==> config.mk <==
export PLATFORM = ihp-sg13g2
export DESIGN_NAME = arbitro_escritura
export DESIGN_NICKNAME = d
export VERILOG_FILES = /design/src/rtl/arbitro_escritura.sv
export SDC_FILE = /design/constraint.sdc
export NUM_CORES = 1
export LEC_CHECK = 0
export ABC_AREA = 1
export BUFFER_PORTS_ARGS = -buffer_cell sg13g2_buf_2
export CORE_AREA = 20 20 83 86
export CTS_CLUSTER_SIZE = 8
export DETAILED_ROUTE_END_ITERATION = 7
export DIE_AREA = 0 0 103 106
export PLACE_DENSITY = 0.59
export SETUP_SLACK_MARGIN = 0.5
export SLEW_MARGIN = 10
export SYNTH_ARGS = -nofsm -noshare
export SYNTH_HDL_FRONTEND = slang
export SYNTH_SLANG_ARGS = --single-unit
==> constraint.sdc <==
create_clock -name Clk -period 1.35 [get_ports Clk]
set_input_delay 0.0675 -clock Clk [delete_from_list [all_inputs] [get_ports Clk]]
set_output_delay 0.0675 -clock Clk [all_outputs]
set_load 0.02 [all_outputs]
==> src/rtl/arbitro_escritura.sv <==
// arbitro_escritura: round-robin write-back arbiter driving the register-file mux select, address and write enable.
module arbitro_escritura #(
  parameter int ANCHO_DIR = 5
) (
  input  logic                 Clk,
  input  logic                 Rst_n,
  input  logic [2:0]           Req,
  input  logic [ANCHO_DIR-1:0] Dir0,
  input  logic [ANCHO_DIR-1:0] Dir1,
  input  logic [ANCHO_DIR-1:0] Dir2,
  input  logic                 Bloqueo,
  output logic [1:0]           Ctrl,
  output logic [ANCHO_DIR-1:0] Dir_Esc,
  output logic                 We,
  output logic [2:0]           Gnt,
  output logic                 Ocupado
);
  typedef enum logic {REPOSO, ESCRIBE} estado_t;
  estado_t estado, estado_sig;
  logic [1:0] ult, ult_sig, c1, c2, ganador, ctrl_sig;
  logic [2:0] elegible, gnt_sig;
  logic [ANCHO_DIR-1:0] dir_w, dir_sig;
  logic hay, we_sig;
  always_ff @(posedge Clk) begin
    if (!Rst_n) begin
      estado  <= REPOSO;
      ult     <= 2'd2;
      Ctrl    <= 2'b00;
      Dir_Esc <= '0;
      We      <= 1'b0;
      Gnt     <= 3'b000;
    end else begin
      estado  <= estado_sig;
      ult     <= ult_sig;
      Ctrl    <= ctrl_sig;
      Dir_Esc <= dir_sig;
      We      <= we_sig;
      Gnt     <= gnt_sig;
    end
  end
  // The source being written this cycle still holds Req, so it is masked out.
  always_comb begin
    elegible   = Bloqueo ? 3'b000 : Req & ~((estado == ESCRIBE) ? Gnt : 3'b000);
    hay        = |elegible;
    c1         = (ult == 2'd2) ? 2'd0 : ult + 2'd1;
    c2         = (ult == 2'd0) ? 2'd2 : ult - 2'd1;
    ganador    = elegible[c1] ? c1 : elegible[c2] ? c2 : ult;
    estado_sig = hay ? ESCRIBE : REPOSO;
    ult_sig    = hay ? ganador : ult;
  end
  always_comb begin
    dir_w    = (ganador == 2'd0) ? Dir0 : (ganador == 2'd1) ? Dir1 : Dir2;
    ctrl_sig = hay ? ganador : Ctrl;
    dir_sig  = hay ? dir_w : Dir_Esc;
    we_sig   = hay && (dir_w != '0);
    gnt_sig  = hay ? 3'b001 << ganador : 3'b000;
  end
  assign Ocupado = (estado == ESCRIBE);
endmodule

==> flow_summary.json, run 1 <==
{
  "gp_congestion": 0.572,
  "drv_cap": 0,
  "cts_hold_buffers": 0,
  "yosys.cell_types.count": 18,
  "initial_core_util_pct": 36.8,
  "synthMuxAreaShare_pct": 0,
  "grt_use_total_pct": 4.17,
  "ir_worst_vdd_uv": 2820,
  "tap_cells": 0,
  "ys_seq_area_share_pct": 45.8,
  "num_vias": 827,
  "cts.sinks": 13,
  "hp-class": "in -> reg",
  "clock_latency_ns": 0.18,
  "fp.dieW_um": 103,
  "relSlewSlack_pct": 93.9,
  "hpwl_um": 2510,
  "synth_area_leaders": "dfrbpq_1, nand2_1, nand3_1",
  "wl_per_cell_um": 18.8,
  "crit_path_end_kind": "flop",
  "rrSetupSlack_ns": 0.19,
  "post_drt_via_cell_ratio": 4.81,
  "drive_gt1_share_pct": 44.8,
  "numCtsBuffers": 3,
  "drc_errors": 0,
  "worstSetupStartpointType": "flop",
  "synthXorXnorAreaFrac_pct": 0,
  "syn_to_final_growth_pct": 47.1,
  "min_from": "Rst_n",
  "arrival_ns": 1.24,
  "coreArea_mm2": 0.00377,
  "boundaryPins": 33,
  "clk_pin_slew_ns": 0.08,
  "htree_levels": 1,
  "synth.avg_cell_area_um2": 13.4,
  "root_buffer": "buf_2",
  "synth_cells": 104,
  "pre_cts_ws_ns": 0.149,
  "skew_ns": 0.00979,
  "num_antenna_cells": 0,
  "hold_end": "ult[1]$_SDFFE_PN1P_",
  "yosys.area.top_type": "dfrbpq_1",
  "drv_slew": 0,
  "worstPathRequired_ns": 1.43,
  "netlist_area_mm2": 0.00139,
  "dr.pass1.iters": 4,
  "r2r_cells": 13,
  "grt_start_max_net_pins": 8,
  "wl_um": 3240,
  "r2r-end": "We$_SDFF_PN0_",
  "yosysTopAreaCellShare_pct": 45.8,
  "fmax_mhz": 860,
  "r2r_start": "Ctrl[0]$_SDFFE_PN0P_",
  "setup-violations-final": 0,
  "fin_ws_ns": 0.188,
  "drv_fanout": 0,
  "grt_pass1_vias": 844,
  "dp_cells": 148,
  "port_buffers": 32,
  "fin_tns_setup_ns": 0,
  "ys_seq_elements": 13,
  "grt_first_pass_wirelength_um": 4920,
  "synth_compound_area_share_pct": 6.92,
  "fin_cells": 172,
  "synth_simple_gate_area_share_pct": 40.1,
  "clockBufferDepth": 2,
  "std_cell_rows": 16,
  "drt_first_iter_violations": 82,
  "fp.dieH_um": 106,
  "post-route-period-util_pct": 86.1,
  "hold_violations": 0,
  "crit_fanout": 5,
  "overflow": 0,
  "leakagePower_nw": 116,
  "antenna_found_initial": 0,
  "dieArea_mm2": 0.0109,
  "final_nets": 194,
  "cts_tree": "built",
  "outcome": "finished, final reports clean",
  "power_uw": 946,
  "rsz0062_at_grt": "true",
  "worst_pin_slew_ns": 0.153,
  "ys_warn_count": 1,
  "hold_depth": 2,
  "p_per_area_mw_per_mm2": 463,
  "critical_path_class": "reg -> reg",
  "fin_crit_ns": 1.16,
  "synth_comb_area_leader": "simple AND/OR/NAND/NOR gates",
  "hold_ws_ns": 0.0451,
  "postRouteAntennaNets": 0
}
where the power goes:
| group | total, mW | internal, mW | switching, mW |
|---|---|---|---|
| Clock | 0.128 | 0.0470 | 0.0812 |
| Combinational | 0.243 | 0.111 | 0.132 |
| Sequential | 0.575 | 0.561 | 0.0138 |
stage by stage:
stage,utilization (%),cell area (um^2)
2_1_floorplan,-,1490
3_3_place_gp,47.2,1780
3_5_place_dp,47.2,1780
4_1_cts,51.5,1950
5_1_grt,54.2,2040
6_report,54.2,2040
layer usage:
metal / GRT usage [%] / wire [um] / vias up
Metal1: - / - / 459
Metal4: 0 / 25 / 0
Metal5: 0 / 0 / -
Metal2: 10.8 / 1750 / 360
Metal3: 6.52 / 1470 / 8
timing repair:
item                                   CTS  global route
endpoints found under the hold margin    0             0
setup endpoints to repair               10            12
setup buffers                           14             6
pin swaps                                8             9
gates resized for setup                  8            14
synth_stat cells:
master,n
tiehi,1
inv_1,12
o21ai_1,6
nor3_1,1
nor2b_2,2
dfrbpq_1,13
buf_2,1
inv_4,1
nand2_2,6
nor2_1,7
nor2_2,5
a21oi_2,1
nand4_1,1
a21oi_1,3
nand3_1,12
buf_1,1
nor2b_1,4
nand2_1,27
critical path: stages, from the launching register on:
cell	delay (ns)
dfrbpq_2	0.22
inv_4	0.03
nor2_2	0.07
nand3_1	0.15
nand2_2	0.06
nand2_2	0.05
nand2_2	0.06
nor2_2	0.07
nand2_1	0.05
nand2_2	0.05
nor2_2	0.06
nand3_1	0.09
nor2b_1	0.07
nor2b_1	0.03
cell families (layout without fill, tap and decap cells):
family	count (synthesis)	in the layout
flip-flops	13	13
buffers and inverters	15	71
other	1	13
AND/OR/NAND/NOR	65	65
AO/OA/AOI/OAI	10	10
layout by cell type, fill, tap and decap left out:
master / Yosys / final
nor2b_1: 4 / 4
nor2b_2: 2 / 2
nor2_1: 7 / 3
buf_8: 0 / 1
nand4_1: 1 / 1
nor2_2: 5 / 9
tiehi: 1 / 13
nand3_1: 12 / 12
buf_2: 1 / 41
nor3_2: 0 / 1
nand2_1: 27 / 17
o21ai_1: 6 / 6
buf_1: 1 / 15
dfrbpq_1: 13 / 10
dfrbpq_2: 0 / 3
a21oi_2: 1 / 3
inv_1: 12 / 13
nand2_2: 6 / 16
inv_4: 1 / 1
a21oi_1: 3 / 1
layout make-up:
type                            count  area [um^2]
Timing Repair Buffer               54          477
Sequential cell                    13          642
Inverter                           13         76.2
Tie cell                           13         94.3
Clock buffer                        3         27.2
Clock inverter                      1         5.44
Fill cell                         241         1730
Multi-Input combinational cell     75          722
how the worst max path moves through the flow:
stage | slack, ns | cells after the start | start | to
after floorplan | 0.27 | 12 | Ctrl[0]$_SDFFE_PN0P_ | We$_SDFF_PN0_
after global placement | 0.16 | 12 | Ctrl[0]$_SDFFE_PN0P_ | We$_SDFF_PN0_
after detailed placement | 0.15 | 12 | Ctrl[0]$_SDFFE_PN0P_ | We$_SDFF_PN0_
after CTS | 0.19 | 12 | Ctrl[0]$_SDFFE_PN0P_ | We$_SDFF_PN0_
after global routing | 0.08 | 12 | Ctrl[0]$_SDFFE_PN0P_ | We$_SDFF_PN0_
final | 0.19 | 13 | Ctrl[0]$_SDFFE_PN0P_ | We$_SDFF_PN0_
flip-flops by register name, summed over array words and instances (netlist names):
name     flops
Dir_Esc      5
Gnt          3
Ctrl         2
Ocupado      1
We           1
ult          1
No activity file was read; power rests on OpenSTA's default activity.
==> run 2: changes to the inputs <==
Clock period 1.35 ns to 1.1 ns, I/O delays scaled along.
==> flow_summary.json, run 2 (synthesis gave the netlist of run 1 again) <==
{
  "outcome": "finished, violations left",
  "violations": "negative setup slack",
  "worstSetupStartpointType": "flop",
  "leakagePower_nw": 112,
  "pwr-share-seq_pct": 58.8,
  "reg_top3": "Dir_Esc: 5 flops, Gnt: 3 flops, Ctrl: 2 flops",
  "largest_reg_flops": 5,
  "final_common_cell": "buf_2",
  "grt_start_max_net_pins": 8,
  "wl_per_cell_um": 18.6,
  "clk_pin_slew_ns": 0.08,
  "drv_fanout": 0,
  "clock_latency_ns": 0.17,
  "post-route-period-util_pct": 105,
  "post-route-util_pct": 58.3,
  "setup-violations-final": 4,
  "hold_violations": 0,
  "final.fill_count": 221,
  "crit_chain": "inv_4, buf_1, nand4_1, nand2_2, nand2_2, buf_2, nand3_1, nand2_1, nor2b_2, nand3_1, nor2b_1, nor2b_1",
  "root_buffer": "buf_2",
  "coreArea_mm2": 0.00377,
  "antenna_found_initial": 0,
  "r2r_start": "Ctrl[0]$_SDFFE_PN0P_",
  "switching_power_uw": 285,
  "rsz0062_at_grt": "true",
  "std_cell_rows": 16,
  "postRouteAntennaNets": 0,
  "syn_to_final_growth_pct": 58.2,
  "critical_path_class": "reg -> reg",
  "internal-power_uw": 915,
  "worst_pin_slew_ns": 0.151,
  "relSlewSlack_pct": 94.0,
  "fp.dieH_um": 106,
  "top_register": "Dir_Esc",
  "clkPwrFrac_pct": 12.9,
  "gp_congestion": 0.602,
  "hp-class": "in -> reg",
  "dp_cells": 161,
  "dieArea_mm2": 0.0109,
  "boundaryPins": 33,
  "fin_crit_ns": 1.16,
  "port_buffers": 32,
  "worstPathRequired_ns": 1.18,
  "overflow": 0,
  "ir_worst_vdd_uv": 6410,
  "power_mw": 1.20,
  "fin_ws_ns": -0.0563,
  "cp_slowest_stage_delay_ns": 0.21,
  "num_vias": 827,
  "critPathLaunch": "Ctrl[0]$_SDFFE_PN0P_",
  "clockBufferDepth": 2,
  "post_drt_via_cell_ratio": 4.67,
  "cts_tree": "built",
  "placed_area_mm2": 0.00188,
  "final_nets": 199,
  "drive_gt1_share_pct": 47.5,
  "hpwl_um": 2590,
  "crit_path_end_kind": "flop",
  "drt_first_iter_violations": 71,
  "arrival_ns": 1.23,
  "min_from": "Rst_n",
  "comb_power_share_pct": 28.3,
  "wl_um": 3290,
  "drv_slew": 0,
  "fin_cells": 177,
  "num_antenna_cells": 0,
  "dr.pass1.iters": 4,
  "drv_cap": 0,
  "tap_cells": 0,
  "skew_ns": 0.00748,
  "slowest_stage": "dfrbpq_2",
  "numCtsBuffers": 3,
  "drc_errors": 0,
  "htree_levels": 1,
  "design_area_mm2": 0.00220,
  "swShare_pct": 23.8,
  "grt_use_total_pct": 4.39,
  "initial_core_util_pct": 36.8,
  "crit_fanout": 3,
  "fp.dieW_um": 103,
  "fmax_mhz": 865,
  "p_per_area_mw_per_mm2": 546,
  "grt_pass1_vias": 858,
  "fin_tns_setup_ns": -0.163,
  "final_cell_mix": "buf_2, nand2_2, buf_1, nand2_1, tiehi",
  "cts.sinks": 13,
  "grt_first_pass_wirelength_um": 5190
}
run 2: cell types whose count changed in the layout (fill, tap and decap cells not counted), moves of 2 or more:
cell,before,now
buf_2,41,39
buf_8,1,6
nand2_1,17,15
nand2_2,16,18
run 2: critical path: cells and delay by family, from the launching register on:
kind	cells	cell delay, ns
DFF	1	0.21
buffers and inverters	3	0.21
and+or+nand+nor	9	0.62
run 2: layout make-up:
cell class	count	area, um^2	share of cell area, %
multi-input cells	75	720	32.8
flip-flops and latches	13	644	29.3
repair buffers	59	630	28.6
tie cells	13	94.3	4.29
inverters	13	78.0	3.55
clock buffers	3	27.2	1.24
clock inverters	1	5.44	0.248
run 2: per-stage QoR:
stage          worst slack, ns  hold slack (ns)
2_1_floorplan           0.0199            0.124
3_3_place_gp          -0.00321            0.236
3_5_place_dp           -0.0348            0.236
4_1_cts                -0.0347           0.0394
5_1_grt                 -0.161           0.0410
6_report               -0.0563           0.0482
run 2: power by group through the flow:
stage          Clock, mW  Sequential [mW]  Combinational (mW)
6_report           0.154            0.706               0.340
5_1_grt            0.187            0.706               0.374
4_1_cts            0.167            0.704               0.296
3_5_place_dp           0            0.716               0.251
3_3_place_gp           0            0.716               0.248
2_1_floorplan          0            0.737               0.127
run 2: final timing paths:
kind | end | slack, ns | cells past startpoint
worst max-delay path | We$_SDFF_PN0_ | -0.06 | 12
worst min-delay path | ult[1]$_SDFFE_PN1P_ | 0.05 | 2
worst max register to register | We$_SDFF_PN0_ | -0.06 | 12
worst min register to register | Dir_Esc[3]$_SDFFE_PN0P_ | 0.31 | 2
run 2: timing repair:
| action | 4_1_cts | 5_1_grt |
|---|---|---|
| pin swaps | 7 | 10 |
| endpoints found under the setup margin | 17 | 17 |
| hold buffers | 0 | 0 |
| setup buffers | 7 | 5 |
| gates cloned | 0 | 0 |
| gates resized for setup | 22 | 13 |
run 2: per-layer routing:
| metal | track usage, % | routed length (um) | vias to the layer above | share of wire, % |
|---|---|---|---|---|
| Metal1 | - | - | 470 | - |
| Metal4 | 0.0920 | 154 | 0 | 4.7 |
| Metal2 | 11.9 | 1670 | 335 | 51 |
| Metal5 | 0 | 0 | - | 0 |
| Metal3 | 6.45 | 1470 | 22 | 45 |
